`src/rtl/eeprom_cfg_pkg.sv`:
```
// eeprom_cfg_pkg: state encoding and constants shared by the EEPROM config loader files.
package eeprom_cfg_pkg;
    typedef enum logic [3:0] {
        IDLE, SET_ADDR, WAIT_ADDR, GAP, READ, WAIT_READ, STORE, CHECK, FAIL
    } state_t;
    localparam logic [3:0] DEV_PREFIX = 4'b1010;
    localparam logic [7:0] CRC_POLY   = 8'h07;
endpackage

```
`src/rtl/eeprom_cfg_crc8.sv`:
```
// eeprom_cfg_crc8: one-byte CRC-8 update, MSB first, polynomial CRC_POLY.
module eeprom_cfg_crc8
    import eeprom_cfg_pkg::*;
(
    input  logic [7:0] crc_i,
    input  logic [7:0] data_i,
    output logic [7:0] crc_o
);
    always_comb begin
        crc_o = crc_i ^ data_i;
        for (int i = 0; i < 8; i++)
            crc_o = crc_o[7] ? ({crc_o[6:0], 1'b0} ^ CRC_POLY) : {crc_o[6:0], 1'b0};
    end
endmodule

```
`src/rtl/eeprom_cfg_loader.sv`:
```
// eeprom_cfg_loader: reads NUM_BYTES configuration bytes from an I2C EEPROM through an external controller.
// Define EEPROM_CFG_CRC_EN to treat the last byte as a CRC-8 over the preceding bytes.
module eeprom_cfg_loader
    import eeprom_cfg_pkg::*;
#(
    parameter int NUM_BYTES      = 5,
    parameter int GAP_CYCLES     = 2000,
    parameter int TIMEOUT_CYCLES = 65535,
    parameter int MAX_RETRIES    = 3
) (
    input  logic                   clk,
    input  logic                   rst,
    input  logic                   start,
    input  logic [10:0]            base_addr,
    output logic                   busy,
    output logic                   done,
    output logic                   error,
    output logic [NUM_BYTES*8-1:0] cfg_data,
    output logic                   i2c_enable,
    output logic                   i2c_rw,
    output logic [6:0]             i2c_addr,
    output logic [7:0]             i2c_data_in,
    input  logic [7:0]             i2c_data_out,
    input  logic                   i2c_ready
);
    localparam int GW = $clog2(GAP_CYCLES + 2);
    localparam int TW = $clog2(TIMEOUT_CYCLES + 1);
    localparam int RW = $clog2(MAX_RETRIES + 2);

    state_t                 state_q;
    logic [10:0]            cur_addr_q;
    logic [4:0]             byte_cnt_q;
    logic [RW-1:0]          retry_q;
    logic [GW-1:0]          gap_q;
    logic [TW-1:0]          to_q;
    logic                   ready_q, done_q, error_q, en_q, rw_q;
    logic [6:0]             addr_q;
    logic [7:0]             din_q;
    logic [NUM_BYTES*8-1:0] cfg_q;
    logic                   crc_ok;

`ifdef EEPROM_CFG_CRC_EN
    logic [7:0] crc_q, crc_d;

    eeprom_cfg_crc8 u_crc (.crc_i(crc_q), .data_i(i2c_data_out), .crc_o(crc_d));

    // The CRC covers every byte but the last, which carries the expected value.
    always_ff @(posedge clk or posedge rst)
        if (rst)
            crc_q <= '0;
        else if (state_q == IDLE)
            crc_q <= '0;
        else if (state_q == STORE && byte_cnt_q < 5'(NUM_BYTES - 1))
            crc_q <= crc_d;

    assign crc_ok = crc_q == cfg_q[8*(NUM_BYTES-1) +: 8];
`else
    assign crc_ok = 1'b1;
`endif

    always_ff @(posedge clk or posedge rst) begin
        if (rst) begin
            state_q    <= IDLE;
            cur_addr_q <= '0;
            byte_cnt_q <= '0;
            retry_q    <= '0;
            gap_q      <= '0;
            to_q       <= '0;
            ready_q    <= 1'b0;
            done_q     <= 1'b0;
            error_q    <= 1'b0;
            en_q       <= 1'b0;
            rw_q       <= 1'b0;
            addr_q     <= '0;
            din_q      <= '0;
            cfg_q      <= '0;
        end else begin
            ready_q <= i2c_ready;
            en_q    <= 1'b0;
            done_q  <= 1'b0;
            case (state_q)
                IDLE: if (start) begin
                    cur_addr_q <= base_addr;
                    byte_cnt_q <= '0;
                    retry_q    <= '0;
                    error_q    <= 1'b0;
                    state_q    <= SET_ADDR;
                end
                // Commands are only issued to an idle controller.
                SET_ADDR, READ: if (i2c_ready) begin
                    en_q    <= 1'b1;
                    rw_q    <= state_q == READ;
                    addr_q  <= {DEV_PREFIX, cur_addr_q[10:8]};
                    din_q   <= cur_addr_q[7:0];
                    to_q    <= '0;
                    state_q <= state_q == READ ? WAIT_READ : WAIT_ADDR;
                end
                WAIT_ADDR, WAIT_READ:
                    if (i2c_ready && !ready_q) begin
                        gap_q   <= GW'(GAP_CYCLES);
                        state_q <= state_q == WAIT_READ ? STORE : GAP;
                    end else if (to_q == TW'(TIMEOUT_CYCLES - 1)) begin
                        retry_q <= retry_q + 1'b1;
                        state_q <= retry_q == RW'(MAX_RETRIES) ? FAIL : SET_ADDR;
                    end else
                        to_q <= to_q + 1'b1;
                GAP: if (i2c_ready) begin
                    if (gap_q <= GW'(1))
                        state_q <= READ;
                    else
                        gap_q <= gap_q - 1'b1;
                end
                STORE: begin
                    for (int k = 0; k < NUM_BYTES; k++)
                        if (byte_cnt_q == 5'(k))
                            cfg_q[8*k +: 8] <= i2c_data_out;
                    byte_cnt_q <= byte_cnt_q + 1'b1;
                    cur_addr_q <= cur_addr_q + 1'b1;
                    retry_q    <= '0;
                    gap_q      <= GW'(GAP_CYCLES);
                    state_q    <= CHECK;
                end
                CHECK:
                    if (byte_cnt_q < 5'(NUM_BYTES)) begin
                        if (gap_q <= GW'(1))
                            state_q <= SET_ADDR;
                        else
                            gap_q <= gap_q - 1'b1;
                    end else begin
                        done_q  <= crc_ok;
                        state_q <= crc_ok ? IDLE : FAIL;
                    end
                FAIL: begin
                    error_q <= 1'b1;
                    state_q <= IDLE;
                end
                default: state_q <= IDLE;
            endcase
        end
    end

    assign busy        = state_q != IDLE;
    assign done        = done_q;
    assign error       = error_q;
    assign cfg_data    = cfg_q;
    assign i2c_enable  = en_q;
    assign i2c_rw      = rw_q;
    assign i2c_addr    = addr_q;
    assign i2c_data_in = din_q;
endmodule

```
`config.mk`:
```
export PLATFORM = asap7
export DESIGN_NAME = eeprom_cfg_loader
export DESIGN_NICKNAME = d
export VERILOG_FILES = /design/src/rtl/eeprom_cfg_pkg.sv /design/src/rtl/eeprom_cfg_crc8.sv /design/src/rtl/eeprom_cfg_loader.sv
export SDC_FILE = /design/constraint.sdc
export NUM_CORES = 1
export LEC_CHECK = 0
export BUFFER_PORTS_ARGS = -buffer_cell BUFx2_ASAP7_75t_R
export CAP_MARGIN = 25
export CORE_MARGIN = 1
export CORE_UTILIZATION = 42
export CORNER = TC
export CTS_BUF_LIST = BUFx16f_ASAP7_75t_R
export DETAILED_ROUTE_END_ITERATION = 10
export GPL_TIMING_DRIVEN = 0
export SYNTH_ARGS = -nofsm -noshare
export SYNTH_HDL_FRONTEND = slang
export SYNTH_SLANG_ARGS = --single-unit
```
`constraint.sdc`:
```
# times in ps, capacitances in fF
create_clock -name clk -period 400 [get_ports clk]
set_clock_uncertainty 5 [all_clocks]
set_input_delay 20 -clock clk [delete_from_list [all_inputs] [get_ports clk]]
set_output_delay 20 -clock clk [all_outputs]
set_load 5 [all_outputs]
```
==> results of run 1 <==
==> layout make-up <==
type | count | share of cell area
flip-flops and latches | 107 | 0.401
multi-input cells | 345 | 0.341
repair buffers | 102 | 0.0812
tie cells | 109 | 0.0471
inverters | 89 | 0.0387
well taps | 102 | 0.0294
clock buffers | 9 | 0.0285
plain buffers | 34 | 0.0245
clock inverters | 7 | 0.00850
==> worst min-delay path, cell delays in order <==
cell and delay, ps:
BUFx2 15, AO32x1 18, AO21x1 18
==> path summary, 6_finish.rpt <==
kind / from / to
setup / recovery: state_q[2] / cfg_data[17]
max in group asynchronous: rst / cur_addr_q[5]
hold reg to reg: to_q[11] / to_q[11]
min in group asynchronous: rst / cfg_data[33]
setup reg to reg: state_q[2] / cfg_data[17]
hold / removal: base_addr[8] / cur_addr_q[8]
==> power groups by stage <==
stage,clock (mW),combinational [mW],sequential [mW]
3_5_place_dp,0,0.652,0.451
6_report,0.296,0.668,0.445
2_1_floorplan,0,0.535,0.442
5_1_grt,0.310,0.698,0.451
3_3_place_gp,0,0.643,0.451
4_1_cts,0.300,0.657,0.446
==> flip-flops by register name, summed over array words and instances (netlist names) <==
name	count
cfg_data	40
i2c_addr	4
gap_q	11
byte_cnt_q	5
done	1
ready_q	1
i2c_rw	1
error	1
cur_addr_q	11
to_q	16
i2c_enable	1
retry_q	3
i2c_data_in	8
state_q	4
==> synthesized netlist by cell type, types with 2 or more instances <==
cell type      n
AO21x1        67
XOR2x2         7
OR3x1         17
AND4x1        17
NOR2x1         6
AOI211x1       4
OA21x2        62
DFFASRHQNx1  107
AO32x1         6
OAI21x1       18
INVx1         89
OR2x2         13
OR4x1         12
XNOR2x2        3
OR5x1          4
OA211x2       10
AND5x1         3
AND2x2        14
AOI21x1        8
NAND2x1       45
AO221x1        2
BUFx2         34
AO22x1         2
AND3x1        20
==> per-layer routing <==
metal  GRT usage  up-vias
M1             -     2275
M2         0.199     3351
M3         0.162      314
M4        0.0216       45
M5        0.0205        0
M6             0        0
M7             0        -
==> repair_timing <==
item                                    CTS  global route
setup buffers                             0             4
endpoints found under the hold margin    70             1
endpoints found under the setup margin    0             1
hold buffers                             15             1
==> through the flow <==
stage,hold slack (ps),TNS (ps),utilization
after floorplan,4.62,0,-
after detailed placement,21.7,0,0.502
after global routing,0.129,0,0.530
after CTS,0.346,0,0.528
after global placement,21.9,-933,0.497
final,1.60,0,0.530
==> cell families after synthesis <==
kind of cell,share of synthesized area
buffers and inverters,0.0781
AOI/OAI and AO/OA,0.231
DFF,0.497
and+or+nand+nor,0.173
xor gates and xnor gates,0.0197
other,0.00107
==> impl_results.md, run 1 <==
- DR WL M3: 805 um
- Max Transition Viols Final: 0
- Fraction of final layout cells with drive strength greater than 1: 0.329
- Worst-margin pin slew: 92.0 ps
- Avg Synthesized Cell Area: 0.141 um2
- Max stage delay on crit path: 56 ps
- Reg2reg path depth: 10
- Area occupied by registers: 40.6 um2
- Residual DRC: 0
- Design Power: 1.41 mW
- Drt wl/cell: 1.84 um
- Site row count: 51
- Footprint of the multi-input gates: 34.6 um2
- TritonCTS buffer count: 9
- Crit path kind: register to register
- Crit path max-delay family: buffers and inverters
- DRT Pass-1 Iters: 4
- Mapped Cells: 577
- Layout area overhead: 24.1%
- Cell mode on critical path: BUFx2
- Syn. warnings: 1
- Largest net degree at the start of global routing: 44
- Combinational power share: 0.474
- Post-DRT Antenna Nets: 0
- MaxCap Viol Count: 0
- Final setup margin: 22.3 ps
- Period utilisation layout: 0.944
- Max FO, Critical Path: 10
- Sink Count: 107
- Net count reported at finish: 820
- Placed Cells: 868
- DP Worst Slack: 10.9 ps
- WL M4: 147 um
- Initial Util: 0.427
- RSZ-0062 raised after global routing: no
- Outcome: complete, no violations
- Slew margin rel.: 0.713
- First-pass GRT wire length: 2700 um
- Worst-path clk slew: 15 ps
- Aggregate global routing overflow: 0
- Final WL: 1670 um
- CP startpoint kind: register
- Die W: 15.9 um
- CP max stage cell: DFFASRHQNx1
- DP Wirelength: 1220 um
- Seq pwr share: 0.316
- Post-DR vias/cell: 6.62
- Register bit total from synthesis: 107
- Iteration-0 DRC count of the detailed router: 170
- WHS Path Cells: 3
- Die H: 15.9 um
- Setup-failing EPs final: 0
- Switching Fraction: 0.403
- GRT Overall Usage: 0.0824
- Post-layout min period: 378 ps
- Commonest non-fill, non-tap cell in the layout: BUFx2
- Sequential-to-total area share from yosys stat: 0.497
- PortBufs: 80
- Main synth FF type: DFFASRHQNx1
- Syn Std Cell Area: 81.6 um2
- VDD IR-drop max: 3.72 mV
- Data required, critical path: 424 ps
- CTS Buffer Depth: 2
- Clock Tree Root: BUFx16f
- Netlist cell types: 31
- Vias in the first global route: 5,582
- CTS H-tree lvls: 3
- Routed M2 length: 673 um
- Core Region: 191 um2
- Hold/Removal Path Class: input pin to register
- Maximum clock rate: 2650 MHz
- Synth area leader: DFFASRHQNx1
- Routability Congestion: 0.565
- Worst-Skew Late Latency: 50 ps
- P_int: 0.841 mW
- DR vias: 5,985
- Commonest cells after routing, fill and taps aside: 130 x BUFx2, 107 x DFFASRHQNx1, 107 x TIEHIx1, 89 x INVx1, 67 x AO21x1
- Crit path buffers/inverters: 5
- Share of the synthesized area in the top cell type: 0.497
- Diodes inserted: 0
- Placed Area: 96.0 um2
- Finished Layout Cells: 904
- P_leak: 74.6 nW
- PwrDens: 13,900 mW/mm2
- Post-CTS sizing: 0
- Crit path DAT: 402 ps
- Crit-path cells: BUFx2 -> INVx1 -> AND4x1 -> BUFx2 -> NAND3x1 -> OR3x1 -> BUFx2 -> BUFx2 -> NAND2x1 -> OA21x2
- FILL cells: 1,017
- Psw: 0.568 mW
- Highest routed layer: M5
- Ys async rst share: 1.00
- Die ar.: 254 um2
- Final hold violations: 0
- CP Capture Type: register
- Num ports: 83
- FF-to-FF setup slack: 22 ps
- CTS tree: built
- Clock network power share: 0.210
- Final instance area: 101 um2
- Area contributors post-synth: DFFASRHQNx1 50%, OA21x2 7.8%, AO21x1 7.2%
- WP depth: 10
Power figures use the tool's default switching activity.
==> run 2: changes to the inputs <==
Settings changed: CORE_UTILIZATION 42 to 50, PLACE_DENSITY set to 0.72.
==> run 2 against run 1 <==
- register-to-register slack improved by 3 ps
- non-clock buffer count is 3 lower
- worst hold slack improved by 0.16 ps
- sequential cell count stayed put
- combinational power is 1% lower
- clock power fell by 3%
- total power down 1.0%
- die area fell by 14%
- via count is 0.77% lower
- maximum frequency increased by 0.89%
- count of clock-buffer cells in the layout unchanged
- wire length is 3.6% lower
- critical endpoint unchanged
- largest power group unchanged
- highest routed layer unchanged
==> impl_results.md, run 2 (synthesis results as in run 1) <==
- CP Capture Type: register
- VDD IR-drop max: 3.89 mV
- Vias in the first global route: 5,710
- Site row count: 47
- RSZ-0062 raised after global routing: no
- Reg2reg path depth: 10
- DR WL M3: 813 um
- Largest register FFs: 40
- Core Region: 162 um2
- Maximum clock rate: 2670 MHz
- Top Usage Layer GRT: M2
- GRT Overall Usage: 0.0930
- Post-DR vias/cell: 6.65
- Worst Hold End: cfg_data[36]
- Die H: 14.8 um
- Initial Util: 0.504
- Die ar.: 218 um2
- CTS tree: built
- Footprint of the multi-input gates: 34.6 um2
- Residual DRC: 0
- Placed Cells: 860
- WHS: 1.77 ps
- Max Transition Viols Final: 0
- Crit path DAT: 398 ps
- FF-to-FF setup slack: 26 ps
- Slew margin rel.: 0.737
- Layout area overhead: 23.6%
- Finished Core Util: 0.624
- Setup-failing EPs final: 0
- Finished Layout Cells: 893
- Worst-path clk slew: 13 ps
- Crit path from: state_q[2]
- PortBufs: 80
- Area occupied by registers: 40.6 um2
- Period utilisation layout: 0.936
- WL M4: 149 um
- M3 Use GR: 0.193
- Aggregate global routing overflow: 0
- CTS H-tree lvls: 3
- M4 usage: 0.0214
- Final WL: 1610 um
- Diodes inserted: 0
- P_leak: 74.2 nW
- Crit path kind: register to register
- Worst-margin pin slew: 84.2 ps
- Hold/Removal Path Class: input pin to register
- Post-DRT Antenna Nets: 0
- Die W: 14.8 um
- Post-layout min period: 374 ps
- WHS Path Cells: 2
- Worst-Skew Late Latency: 48 ps
- Commonest cells after routing, fill and taps aside: 129 x BUFx2, 107 x DFFASRHQNx1, 107 x TIEHIx1, 91 x INVx1, 67 x AO21x1
- CP startpoint kind: register
- Max FO, Critical Path: 10
- Iteration-0 DRC count of the detailed router: 105
- Largest net degree at the start of global routing: 45
- Hold Crit Start: i2c_data_out[4]
- Data required, critical path: 424 ps
- Post-CTS sizing: 0
- FILL cells: 882
- Num ports: 83
- Fraction of final layout cells with drive strength greater than 1: 0.324
- Worst r2r dst: cfg_data[17]
- Net count reported at finish: 817
- Setup TNS Final: 0 ps
- Clock Tree Root: BUFx16f
- First-pass GRT wire length: 2660 um
- TritonCTS buffer count: 9
- Reg-to-reg startpoint: state_q[2]
- DRT Pass-1 Iters: 3
- Routed M2 length: 596 um
- GR Layer Usage M2: 0.212
- PwrDens: 13,800 mW/mm2
- Sink Count: 107
- Outcome: complete, no violations
- Final hold violations: 0
- CTS Buffer Depth: 2
- Design Power: 1.39 mW
- DR vias: 5,939
- MaxCap Viol Count: 0
- Routability Congestion: 0.580
- Drt wl/cell: 1.80 um
- Commonest non-fill, non-tap cell in the layout: BUFx2
- DP Wirelength: 1210 um
-- run 2: changes by cell type in the layout (fill, tap and decap cells not counted), sizes merged --
cell	before	now
INV	95	94
BUF	145	142
CKINVDC	1	2
-- run 2: layout make-up --
cell class                 count  area share
sequential                   107       0.402
multi-input combinational    345       0.343
clock buffer                   9      0.0286
buffer                        34      0.0246
timing repair buffer          99      0.0791
tap                           94      0.0272
inverter                      89      0.0389
tie                          109      0.0473
clock inverter                 7     0.00940
-- run 2: critical path: stages, from the launching register on --
cell and delay (ps):
DFFASRHQNx1 54, BUFx2 31, INVx1 29, AND4x1 38, BUFx2 34, NAND3x1 19, OR3x1 31, BUFx2 32
BUFx2 39, NAND2x1 16, OA21x2 23
-- run 2: what timing repair did --
item                       in CTS  in global routing
setup endpoints to repair       0                  1
setup buffers                   0                  2
hold endpoints to repair       58                  0
hold buffers                   15                  0
-- run 2: per-layer routing --
metal  part of all wire  up-vias
M1                    -     2269
M2                 0.37     3272
M3                 0.51      348
M4                0.093       50
M5                0.030        0
M6                    0        0
M7                    0        -
-- run 2: per-stage QoR --
stage | cell area [um2] | setup WS [ps]
finish | 101 | 25.6
global route | 101 | 12.6
CTS | 101 | 10.0
detailed placement | 95.7 | 13.5
global placement | 94.8 | -6.27
floorplan | 86.3 | 34.7
-- run 2: power by group --
group          internal [mW]  switching (mW)  total, mW
clock network          0.162           0.125      0.287
registers              0.380          0.0669      0.447
logic                  0.291           0.369      0.661
-- run 2: worst max-delay path by stage --
stage / endpoint / slack (ps) / depth (start not counted)
finish: cfg_data[17] / 26 / 10
floorplan: state_q[1] / 35 / 6
global route: cfg_data[16] / 13 / 10
CTS: state_q[1] / 10 / 6
detailed placement: state_q[1] / 14 / 6
global placement: i2c_data_in[3] / -6 / 2
==> run 3: changes to the inputs <==
Clock period 400 ps to 370 ps, I/O delays scaled along.
==> run 3 against run 2 <==
- combinational power is 9.7% higher
- first-iteration DRC count is 5.7% lower
- sequential power grew 7.8%
- largest cell class unchanged
- utilization is 0.32 points higher
- cell area is 0.51% higher
- maximum frequency increased by 4.5%
- critical path type unchanged
==> impl_results.md, run 3 (synthesis results as in run 1) <==
- Routed M2 length: 590 um
- CTS Buffer Depth: 2
- Data required, critical path: 394 ps
- Die W: 14.8 um
- Final setup margin: 11.8 ps
- RSZ-0062 raised after global routing: no
- Reg2reg path depth: 7
- WL M4: 151 um
- Max FO, Critical Path: 6
- Critical Path End: state_q[2]
- DR vias: 6,041
- Iteration-0 DRC count of the detailed router: 99
- PortBufs: 80
- Post-DR vias/cell: 6.72
- Routability Congestion: 0.580
- Maximum clock rate: 2790 MHz
- CP Capture Type: register
- Layout area overhead: 24.2%
- DP Worst Slack: -16.5 ps
- P_leak: 74.7 nW
- PwrDens: 15,000 mW/mm2
- Site row count: 47
- Final instance area: 101 um2
- Crit path DAT: 382 ps
- Slew margin rel.: 0.737
- DRT Pass-1 Iters: 3
- Largest net degree at the start of global routing: 45
- Worst-margin pin slew: 84.3 ps
- Final WL: 1610 um
- CTS tree: built
- GRT Overall Usage: 0.0928
- Post-DRT Antenna Nets: 0
- CTS H-tree lvls: 3
- Setup-failing EPs final: 0
- Placed Cells: 860
- Sink Count: 107
- DP Wirelength: 1210 um
- Setup TNS Final: 0 ps
- Die H: 14.8 um
- Commonest non-fill, non-tap cell in the layout: BUFx2
- Core Region: 162 um2
- VDD IR-drop max: 4.25 mV
- Hold/Removal Path Class: input pin to register
- Vias in the first global route: 5,723
- Diodes inserted: 0
- Placed Area: 95.7 um2
- Aggregate global routing overflow: 0
- Fraction of final layout cells with drive strength greater than 1: 0.332
- Finished Layout Cells: 899
- Crit path kind: register to register
- Largest register FFs: 40
- Period utilisation layout: 0.968
- Num ports: 83
- WHS: 1.91 ps
- Net count reported at finish: 823
- FF-to-FF setup slack: 12 ps
- Die ar.: 218 um2
- Worst r2r dst: state_q[2]
- Drt wl/cell: 1.79 um
- Post-layout min period: 358 ps
- MaxCap Viol Count: 0
- Worst-Skew Late Latency: 49 ps
- TritonCTS buffer count: 9
- First-pass GRT wire length: 2660 um
- DR WL M3: 819 um
- Crit path from: to_q[3]
- Reg-to-reg startpoint: to_q[3]
- Commonest cells after routing, fill and taps aside: 132 x BUFx2, 107 x DFFASRHQNx1, 107 x TIEHIx1, 89 x INVx1, 67 x AO21x1
- Max Transition Viols Final: 0
- Clock Tree Root: BUFx16f
- Initial Util: 0.504
- CP startpoint kind: register
- Worst-path clk slew: 15 ps
- Final hold violations: 0
- Residual DRC: 0
- Outcome: complete, no violations
-- run 3: cell count changes in the layout (fill, tap and decap cells not counted), sizes merged --
cell  delta
BUF      +6
-- run 3: worst min path at each step --
stage	from	end	slack, ps	cells past startpoint
detailed placement	i2c_ready	ready_q	20	1
CTS	i2c_ready	ready_q	0.2	3
global placement	i2c_ready	ready_q	20	1
finish	base_addr[8]	cur_addr_q[8]	2	3
floorplan	i2c_ready	ready_q	3	0
global route	base_addr[8]	cur_addr_q[8]	0.04	3
-- run 3: final cells by class --
| class | instances | area, um2 |
|---|---|---|
| multi-input cells | 345 | 34.6 |
| inverters | 89 | 3.95 |
| tie cells | 109 | 4.77 |
| clock inverters | 7 | 0.948 |
| repair buffers | 107 | 8.60 |
| plain buffers | 32 | 2.33 |
| flip-flops and latches | 107 | 40.6 |
| clock buffers | 9 | 2.89 |
| well taps | 94 | 2.74 |
| fillers | 873 | 60.4 |
-- run 3: report_power, final --
group / internal, mW / total [mW] / leakage [nW] / switching [mW]
sequential: 0.411 / 0.482 / 17.1 / 0.0716
combinational: 0.322 / 0.725 / 52.4 / 0.403
clock: 0.175 / 0.311 / 5.17 / 0.136
-- run 3: metrics by stage --
step | util | power (mW)
3_5_place_dp | 0.592 | 1.19
5_1_grt | 0.627 | 1.57
4_1_cts | 0.625 | 1.51
2_1_floorplan | - | 1.06
3_3_place_gp | 0.586 | 1.18
6_report | 0.627 | 1.52
-- run 3: critical path, stage by stage (launching register included) --
cell,delay [ps]
DFFASRHQNx1,72
OR4x1,57
OR5x1,64
OR4x1,48
AOI211x1,26
BUFx3,26
AND3x1,25
AO21x1,16
-- run 3: layer usage --
metal / track usage / share of wire
M7: 0 / 0
M6: 0 / 0
M5: 0.0288 / 0.030
M4: 0.0214 / 0.094
M3: 0.193 / 0.51
M2: 0.211 / 0.37
-- run 3: timing repair --
action                                  4_1_cts  5_1_grt
setup buffers                                 3        2
hold endpoints to repair                     68        1
endpoints found under the setup margin        6       15
pin swaps                                     0        0
hold buffers                                 19        1
resized for setup                             0        2
